`src/rtl/clk_period_meter.sv`:
```
// clk_period_meter: synchronises clkin, ticks on its rising edges, measures the period and flags mismatch/stall
//   clk, reset            system clock, synchronous active-high reset
//   enable                1 = measure, 0 = idle (no ticks, flags cleared)
//   clkin                 divided clock, asynchronous to clk
//   exp_period            expected period in clk cycles, sampled on tick cycles
//   tick                  one-cycle pulse per synchronised clkin rising edge
//   period, period_valid  last complete edge-to-edge measurement
//   mismatch, timeout     period != exp_period; no edge for TIMEOUT cycles
module clk_period_meter #(
  parameter int CNT_W = 8,
  parameter int SYNC_STAGES = 2,
  parameter int TIMEOUT = 255
) (
  input  logic             clk,
  input  logic             reset,
  input  logic             enable,
  input  logic             clkin,
  input  logic [CNT_W-1:0] exp_period,
  output logic             tick,
  output logic [CNT_W-1:0] period,
  output logic             period_valid,
  output logic             mismatch,
  output logic             timeout
);
  typedef enum logic [1:0] {IDLE, ARM, MEASURE, STALL} state_t;
  localparam logic [CNT_W-1:0] TO = CNT_W'(TIMEOUT);
  localparam logic [CNT_W-1:0] ONE = CNT_W'(1);
  state_t state, state_nx;
  logic [SYNC_STAGES-1:0] sync;
  logic s, prev;
  logic [CNT_W-1:0] cnt, cnt_nx, period_nx;
  logic valid_nx, mismatch_nx, timeout_nx;
  assign s = sync[SYNC_STAGES-1];
  always_ff @(posedge clk)
    if (reset) begin
      sync <= '0;
      prev <= 1'b0;
      tick <= 1'b0;
      state <= IDLE;
      cnt <= '0;
      period <= '0;
      period_valid <= 1'b0;
      mismatch <= 1'b0;
      timeout <= 1'b0;
    end else begin
      sync <= {sync[SYNC_STAGES-2:0], clkin};
      prev <= s;
      tick <= s & ~prev & enable;
      state <= state_nx;
      cnt <= cnt_nx;
      period <= period_nx;
      period_valid <= valid_nx;
      mismatch <= mismatch_nx;
      timeout <= timeout_nx;
    end
  // The FSM reacts to the registered tick, so a tick cycle is the cycle tick is high.
  always_comb begin
    state_nx = state;
    cnt_nx = cnt;
    period_nx = period;
    valid_nx = period_valid;
    mismatch_nx = mismatch;
    timeout_nx = timeout;
    if (!enable || state == IDLE) begin
      state_nx = enable ? ARM : IDLE;
      cnt_nx = '0;
      valid_nx = 1'b0;
      mismatch_nx = 1'b0;
      timeout_nx = 1'b0;
    end else
      case (state)
        ARM: begin
          state_nx = tick ? MEASURE : ARM;
          cnt_nx = tick ? ONE : cnt;
        end
        MEASURE:
          if (tick) begin
            period_nx = cnt;
            valid_nx = 1'b1;
            mismatch_nx = cnt != exp_period;
            cnt_nx = ONE;
          end else if (cnt == TO) begin
            state_nx = STALL;
            timeout_nx = 1'b1;
          end else
            cnt_nx = cnt + ONE;
        STALL:
          // The interval that ends here started before the stall, so period is left alone.
          if (tick) begin
            state_nx = MEASURE;
            timeout_nx = 1'b0;
            cnt_nx = ONE;
          end
        default: state_nx = IDLE;
      endcase
  end
endmodule

```
`config.mk`:
```
export PLATFORM = asap7
export DESIGN_NAME = clk_period_meter
export DESIGN_NICKNAME = d
export VERILOG_FILES = /design/src/rtl/clk_period_meter.sv
export SDC_FILE = /design/constraint.sdc
export NUM_CORES = 1
export LEC_CHECK = 0
export BUFFER_PORTS_ARGS = -buffer_cell BUFx4_ASAP7_75t_R
export CORE_ASPECT_RATIO = 0.75
export CORE_UTILIZATION = 50
export CORNER = WC
export DETAILED_ROUTE_END_ITERATION = 7
export GPL_TIMING_DRIVEN = 0
export HOLD_SLACK_MARGIN = 6.0
export PLACE_DENSITY_LB_ADDON = 0.25
export REMOVE_ABC_BUFFERS = 1
export SYNTH_ARGS = -nofsm -noshare
export SYNTH_HDL_FRONTEND = slang
export SYNTH_SLANG_ARGS = --single-unit
```
`constraint.sdc`:
```
# times in ps, capacitances in fF
create_clock -name clk -period 350 [get_ports clk]
set_input_delay 0 -clock clk [delete_from_list [all_inputs] [get_ports clk]]
set_output_delay 0 -clock clk [all_outputs]
set_load 0.5 [all_outputs]
```
==> results of run 1 <==
-- registers in the layout, indices dropped and copies added (netlist names) --
name / cells
tick: 1
state: 2
prev: 1
cnt: 8
period_valid: 1
mismatch: 1
period: 8
timeout: 1
sync: 2
-- cell usage in the layout (no fill, tap or decap), drive strengths merged, types with 2 or more instances in the layout --
master  Yosys  final
OA211      10     10
BUF        15     54
AND2        3      3
AND4        3      3
XOR2        8      8
OR4         7      7
AND3       10     10
AOI21       3      3
NOR2        5      5
INV        24     24
OA21        5      5
AND5        2      2
NAND2      11     11
DFFHQN     25     25
OR5         2      2
OR3         4      4
OR2         2      2
AO21        3      3
-- kinds of logic (layout without fill, tap and decap cells) --
kind of cell | after synthesis | in the layout
and+or+nand+nor | 49 | 49
buffers and inverters | 39 | 78
AOI/OAI and AO/OA | 25 | 25
DFF | 25 | 25
xor gates and xnor gates | 9 | 9
-- worst paths after layout --
check / cells after the start / slack [ps] / startpoint / endpoint
setup / recovery: 4 / 2 / cnt[0] / cnt[7]
hold reg to reg: 1 / 76 / prev / tick
hold / removal: 4 / 14 / exp_period[4] / mismatch
setup reg to reg: 4 / 2 / cnt[0] / cnt[7]
-- routing by layer --
metal	wire length [µm]	GRT usage [%]	vias to the layer above
M7	0	0	-
M6	0	0	0
M5	14	2.18	0
M4	34	2.68	21
M3	167	13.7	85
M2	129	15.6	719
M1	-	-	562
-- cell type report --
type / instances / area (µm²)
clock buffers: 4 / 0.292
fillers: 193 / 12.8
multi-input cells: 83 / 9.26
inverters: 24 / 1.09
flip-flops and latches: 25 / 7.32
repair buffers: 50 / 4.40
well taps: 38 / 1.11
-- worst reg2reg max path, stage by stage, from the launching register on --
cell and delay [ps]:
DFFHQNx1_ASAP7_75t_R 93, OR4x2_ASAP7_75t_R 89, OR4x1_ASAP7_75t_R 71, AOI21x1_ASAP7_75t_R 24, AND5x2_ASAP7_75t_R 51
-- through the flow --
stage,cell area (µm²),hold slack (ps)
2_1_floorplan,17.6,-7.24
3_3_place_gp,21.1,32.4
3_5_place_dp,21.1,33.1
4_1_cts,22.6,7.08
5_1_grt,23.5,13.0
6_report,23.5,14.2
-- power by group --
part | switching, W | internal, W
clock network | 0.0000196 | 0.00000910
registers | 0.000000586 | 0.0000667
logic | 0.00000430 | 0.00000682
total | 0.0000245 | 0.0000826
-- repair_timing --
action                                  CTS  global route
hold buffers                              8             2
endpoints found under the hold margin    10             2
endpoints found under the setup margin   17            14
gates cloned                              0             0
pin swaps                                 1             4
setup buffers                             8             9
gates resized for setup                   3             1
==> results.toml, run 1 <==
[status]
run_status = "completed"

[floorplanning]
io_pins = 24
die_w_um = 9.12
initial_utilization_pct = 52.4
die_h_um = 7.34
core.rowCount = 19
core-area_um2 = 36.3
die_area_um2 = 66.9

[sta]
period_needed_ps = 348
setup-tns-final_ps = 0
fmax_ghz = 2.87
timing_worst_slew_pin_value_ps = 109
setup_ws_ps = 1.82
setup_viol = 0
timing.final.crit_share_pct = 99.5
maxSlewHeadroom_pct = 65.9
finalHoldViolCount = 0
pins_over_slew_limit = 0
setup_repair_after_global_routing_missed_its_margin = "yes"
clock_skew_ps = 7.43

[critical_path]
worst-endpoint-required_ps = 404
cp_data_arrival_time_ps = 402
cp_cell_sequence = "OR4x2 > OR4x1 > AOI21x1 > AND5x2"
crit_buf_inv = 0
crit_type = "flop to flop"
startpoint_kind_of_the_worst_setup_timing_path = "flop"
crit_family = "simple AND/OR/NAND/NOR gates"
critPathMaxStageDelay_ps = 93
maximum_fanout_count_along_the_critical_path = 6
endpoint_kind = "flop"
cp_max_stage_cell = "DFFHQNx1_ASAP7_75t_R"

[yosys]
syn_inst = 147
ranking_of_synthesized_cells_by_area = "DFFHQNx1_ASAP7_75t_R (38%), XOR2x2_ASAP7_75t_R (6.8%), OA211x2_ASAP7_75t_R (6.1%)"
synth.top_cells.by_count = "DFFHQNx1_ASAP7_75t_R (25), INVx1_ASAP7_75t_R (22), NAND2x1_ASAP7_75t_R (11), OA211x2_ASAP7_75t_R (10), BUFx3_ASAP7_75t_R (9)"
synth.yosys.warnings = 1
yosysSeqAreaShare_pct = 38.4
ys.flop_type = "DFFHQNx1_ASAP7_75t_R"
synth_compound_area_share_pct = 15.6
syn-mean-instance-area_um2 = 0.129
synthMostInstantiatedCell = "DFFHQNx1_ASAP7_75t_R"
synthDistinctLibCells = 31
yosys.area.top_type = "DFFHQNx1_ASAP7_75t_R"
post_synth_and_or_nand_nor_area_fraction_pct = 25.4
synthAdderAreaFrac_pct = 0
synth_async_sr_flop_share_pct = 0
synth_top_area_share_pct = 38.4
netlist_area_um2 = 19.0
synth-xor-area-share_pct = 7.67
dominant_combinational_cell_family_by_area_after_synthesis = "simple AND/OR/NAND/NOR gates"
postSynthRegisterBits = 25

[clocking]
cts_tree = "built"
clk_pin_slew_worst_setup_hold_paths_ps = 65
cts-root-to-sink-buffers = 2
clock-sinks = 25
htree_levels = 1
clock_latency_ps = 75
numCtsBuffers = 3
root_buffer = "BUFx2_ASAP7_75t_R"

[cells_and_area]
synthToLayoutAreaGrowth_pct = 23.6
finalCoreUtilization_pct = 64.7
layout.nets = 199
drive_above_1_share_pct = 50.5
layoutNonFillerInstCount = 224
antennaDiodeCount = 0

[routing]
remaining_drc_errors = 0
drtIter0Drc = 29
via_count = 1387
route.final.wire_length_um = 346
detail-route-antenna-nets = 0
wl_per_cell_um = 1.54
drt_pass1_iterations = 2
route.detailed.vias_per_inst = 6.19

[pwr]
p_leak_nw = 330
worst_ir_drop_vdd_v = 0.00160
pwr_density_cell_nw_per_um2 = 4580
power_after_layout_w = 0.000107

[grt]
maximum_number_of_pins_on_one_net_before_global_route_repair = 17
grt.total_usage_pct = 6.97
grt-ovfl-total = 0
grt_first_pass_wirelength_um = 580
grt_pass1_vias = 1319

[placed_design]
port_buffers = 23
dpl.hpwl_um = 245
dpl_worst_slack_ps = -51.8
placed_cells = 193
finalWeightedCongestion = 0.479

[worst_hold_path]
worst_min_path_class = "primary input to flop"

[run]
max_cap_viol_count = 0
Note: power is estimated with default switching activity, not from simulation.
==> inputs of run 2 (changes only) <==
Settings changed: CELL_PAD_IN_SITES_DETAIL_PLACEMENT set to 1, CELL_PAD_IN_SITES_GLOBAL_PLACEMENT set to 2, CORE_UTILIZATION 50 to 33, HOLD_SLACK_MARGIN 6.0 to unset.
==> results.toml, run 2 (same netlist as run 1, synthesis figures left out) <==
[status]
run_status = "complete, but fails checks"
failed_checks = "negative setup slack"

[critical_path]
worst-endpoint-required_ps = 405
cp_data_arrival_time_ps = 407
crit_type = "flop to flop"
endpoint_kind = "flop"
maximum_fanout_count_along_the_critical_path = 6
crit-reg2reg-launch = "cnt[2]"
startpoint_kind_of_the_worst_setup_timing_path = "flop"
critical_path_launch_point = "cnt[2]"
timing.reg2reg.worst_path_depth = 4

[sta]
setup_ws_ps = -2.17
setup_viol = 1
pins_over_slew_limit = 0
period_needed_ps = 352
fmax_ghz = 2.84
setup_repair_after_global_routing_missed_its_margin = "yes"
final.hold.worst_slack_ps = 8.16
finalHoldViolCount = 0
setup-tns-final_ps = -2.17
timing.final.crit_share_pct = 101
timing_worst_slew_pin_value_ps = 110
maxSlewHeadroom_pct = 65.5
clock_skew_ps = 9.01

[floorplanning]
core-area_um2 = 56.3
io_pins = 24
initial_utilization_pct = 33.7
die_w_um = 10.8
core.rowCount = 24
die_area_um2 = 92.2
die_h_um = 8.57

[clocking]
numCtsBuffers = 3
root_buffer = "BUFx2_ASAP7_75t_R"
clock-sinks = 25
clock_latency_ps = 76
clk_pin_slew_worst_setup_hold_paths_ps = 66
cts_tree = "built"
cts-root-to-sink-buffers = 2
htree_levels = 1

[grt]
grt_pass1_vias = 1361
grt-ovfl-total = 0
maximum_number_of_pins_on_one_net_before_global_route_repair = 17
grt_first_pass_wirelength_um = 632
grt.total_usage_pct = 5.44

[pwr]
power_after_layout_w = 0.000108
worst_ir_drop_vdd_v = 0.00121
p_leak_nw = 338
power_frac_clock_pct = 26.7
p_switching_w = 0.0000245
intPower_w = 0.0000827
switching_share_pct = 22.8
comb_power_share_pct = 10.6
pwr_density_cell_nw_per_um2 = 4490
proportion_of_power_drawn_by_flip_flops_and_latches_pct = 62.6

[routing]
wl_per_cell_um = 1.66
drt_pass1_iterations = 2
drtIter0Drc = 41
m4RoutedLength_um = 21
route.detailed.vias_per_inst = 5.85
detail_route.wirelength.m2_um = 176
detailroute.wirelength.m3_um = 174
detail-route-antenna-nets = 0
route.final.wire_length_um = 389
via_count = 1368
remaining_drc_errors = 0

[cells_and_area]
most-common-layout-cells = "BUFx2_ASAP7_75t_R (28), DFFHQNx1_ASAP7_75t_R (23), BUFx4_ASAP7_75t_R (23), INVx1_ASAP7_75t_R (22), OA211x2_ASAP7_75t_R (10)"
number_of_filler_instances_in_the_final_layout = 372
layout_commonest_cell = "BUFx2_ASAP7_75t_R"
drive_above_1_share_pct = 52.2
finalCoreUtilization_pct = 42.5
antennaDiodeCount = 0
biggestRegsByFlops = "cnt (8), period (8)"
synthToLayoutAreaGrowth_pct = 26.1
layout.nets = 199

[worst_hold_path]
hold-path-cell-count = 4
worst_min_path_class = "primary input to flop"
hold_start = "clkin"

[run]
max_cap_viol_count = 0

[placed_design]
finalWeightedCongestion = 0.510
port_buffers = 23
dpl_worst_slack_ps = -54.1
dpl.hpwl_um = 279
-- run 2: worst paths after layout --
check | end | slack [ps]
worst max-delay path | cnt[5] | -2
worst min-delay path | sync[0] | 8
worst max register to register | cnt[5] | -2
worst min register to register | prev | 74
-- run 2: per-stage QoR --
step	std cells	cell area (µm²)
floorplan	132	17.6
global placement	203	21.4
detailed placement	203	21.4
CTS	227	23.2
global route	234	24.0
finish	234	24.0
-- run 2: metal layers --
layer	track usage [%]	up-vias	part of all wire, %
M7	0	-	0
M6	0	0	0
M5	1.71	0	4.4
M4	2.12	21	5.4
M3	10.1	49	45
M2	12.6	735	45
M1	-	563	-
-- run 2: power by group through the flow --
stage           logic (W)  clock network (W)  registers [W]
6_report        0.0000114          0.0000288      0.0000674
5_1_grt         0.0000119          0.0000315      0.0000675
4_1_cts         0.0000107          0.0000299      0.0000673
3_5_place_dp   0.00000892                  0      0.0000704
3_3_place_gp   0.00000886                  0      0.0000704
2_1_floorplan  0.00000514                  0      0.0000703
-- run 2: layout make-up --
cell class                      count  area, µm²  share of cell area (%)
Sequential cell                    25       7.32                    30.6
Inverter                           24       1.09                    4.56
Tap cell                           48       1.40                    5.84
Clock buffer                        4      0.292                    1.22
Timing Repair Buffer               50       4.42                    18.4
Multi-Input combinational cell     83       9.43                    39.4
-- run 2: what timing repair did --
action | in CTS | in global routing
endpoints found under the hold margin | 10 | 1
gates resized for setup | 4 | 3
gates cloned | 0 | 1
setup endpoints to repair | 16 | 14
hold buffers | 8 | 1
setup buffers | 12 | 5
pin swaps | 3 | 5
-- run 2: critical path, stage by stage (launching register included) --
cell and delay, ps:
DFFHQNx1_ASAP7_75t_R 99, OR4x2_ASAP7_75t_R 90, OR4x2_ASAP7_75t_R 79, OAI21x1_ASAP7_75t_R 21
AND3x2_ASAP7_75t_R 43
==> inputs of run 3 (changes only) <==
Settings changed: RECOVER_POWER set to 100.
==> results.toml, run 3 (same netlist as run 1, synthesis figures left out) <==
[routing]
via_count = 1368
drtIter0Drc = 41
detail_route.wirelength.m2_um = 176
detail-route-antenna-nets = 0
detailroute.wirelength.m3_um = 174
remaining_drc_errors = 0
drt_pass1_iterations = 2
route.detailed.vias_per_inst = 5.85
route.final.wire_length_um = 389
wl_per_cell_um = 1.66
m4RoutedLength_um = 21

[cells_and_area]
most-common-layout-cells = "BUFx2_ASAP7_75t_R (28), INVx1_ASAP7_75t_R (23), DFFHQNx1_ASAP7_75t_R (23), BUFx4_ASAP7_75t_R (23), OA211x2_ASAP7_75t_R (10)"
layout.area.seq_um2 = 7.32
biggestRegsByFlops = "cnt (8), period (8)"
antennaDiodeCount = 0
synthToLayoutAreaGrowth_pct = 26.0
finish.instance_area_um2 = 23.9
layout.nets = 199
multi_input_logic_area_um2 = 9.43
number_of_filler_instances_in_the_final_layout = 373
layout_commonest_cell = "BUFx2_ASAP7_75t_R"
drive_above_1_share_pct = 51.6

[status]
run_status = "complete, but fails checks"
failed_checks = "negative setup slack"

[floorplanning]
core-area_um2 = 56.3
core.rowCount = 24
io_pins = 24
die_h_um = 8.57
die_w_um = 10.8
die_area_um2 = 92.2
initial_utilization_pct = 33.7

[placed_design]
dpl_worst_slack_ps = -54.1
dpl.hpwl_um = 279
port_buffers = 23
postPlaceCellArea_um2 = 21.4
finalWeightedCongestion = 0.510

[critical_path]
cp_data_arrival_time_ps = 407
endpoint_kind = "flop"
maximum_fanout_count_along_the_critical_path = 6
startpoint_kind_of_the_worst_setup_timing_path = "flop"
regToRegSetupSlack_ps = -2
worst-endpoint-required_ps = 405
crit_type = "flop to flop"

[clocking]
htree_levels = 1
cts_tree = "built"
root_buffer = "BUFx2_ASAP7_75t_R"
cts-root-to-sink-buffers = 2
clock-sinks = 25
clk_pin_slew_worst_setup_hold_paths_ps = 66
clock_latency_ps = 76
numCtsBuffers = 3

[sta]
setup_ws_ps = -2.17
timing_worst_slew_pin_value_ps = 110
finalHoldViolCount = 0
clock_skew_ps = 9.01
timing.final.crit_share_pct = 101
pins_over_slew_limit = 0
final.hold.worst_slack_ps = 8.16
setup_viol = 1
fmax_ghz = 2.84
maxSlewHeadroom_pct = 65.5
setup_repair_after_global_routing_missed_its_margin = "yes"
period_needed_ps = 352

[pwr]
pwr_density_cell_nw_per_um2 = 4490
p_leak_nw = 337
worst_ir_drop_vdd_v = 0.00121

[grt]
maximum_number_of_pins_on_one_net_before_global_route_repair = 17
grt-ovfl-total = 0
grt_pass1_vias = 1361
grt_first_pass_wirelength_um = 632
grt.total_usage_pct = 5.44

[worst_hold_path]
worst_min_path_class = "primary input to flop"

[run]
max_cap_viol_count = 0
-- run 3: cell count changes in the layout (fill, tap and decap cells not counted) --
cell / change
INVx1_ASAP7_75t_R: +1
INVx2_ASAP7_75t_R: -1
-- run 3: path summary, 6_finish.rpt --
check               start      end  cells after the start
setup / recovery   cnt[2]   cnt[5]                      4
hold / removal      clkin  sync[0]                      4
setup reg to reg   cnt[2]   cnt[5]                      4
hold reg to reg   sync[1]     prev                      1
-- run 3: area by class of cell --
type	count	share of cell area [%]
multi-input cells	83	39.4
well taps	48	5.85
repair buffers	50	18.5
inverters	24	4.51
flip-flops and latches	25	30.6
clock buffers	4	1.22
-- run 3: power breakdown --
group | total, W | switching [W] | internal, W
logic | 0.0000114 | 0.00000429 | 0.00000684
clock network | 0.0000288 | 0.0000197 | 0.00000910
registers | 0.0000674 | 0.000000581 | 0.0000667
total | 0.000108 | 0.0000245 | 0.0000827
-- run 3: what timing repair did --
action / CTS / global route
endpoints found under the setup margin: 16 / 14
pin swaps: 3 / 5
setup buffers: 12 / 5
cloned: 0 / 1
resized for setup: 4 / 3
hold endpoints to repair: 10 / 1
hold buffers: 8 / 1
-- run 3: per-layer routing --
metal	vias up	global-route usage [%]	share of wire, %
M1	563	-	-
M6	0	0	0
M5	0	1.71	4.4
M3	49	10.1	45
M4	21	2.12	5.4
M2	735	12.6	45
M7	-	0	0
-- run 3: critical path, stage by stage, from the launching register on --
cell                  delay (ps)
DFFHQNx1_ASAP7_75t_R          99
OR4x2_ASAP7_75t_R             90
OR4x2_ASAP7_75t_R             79
OAI21x1_ASAP7_75t_R           21
AND3x2_ASAP7_75t_R            43
-- run 3: through the flow --
stage | cells | util (%) | total power (W) | setup TNS [ps]
after floorplan | 132 | - | 0.0000754 | -171
after global placement | 203 | 37.9 | 0.0000793 | -544
after detailed placement | 203 | 37.9 | 0.0000794 | -546
after CTS | 227 | 41.2 | 0.000108 | 0
after global routing | 234 | 42.5 | 0.000111 | -63.3
final | 234 | 42.5 | 0.000108 | -2.17
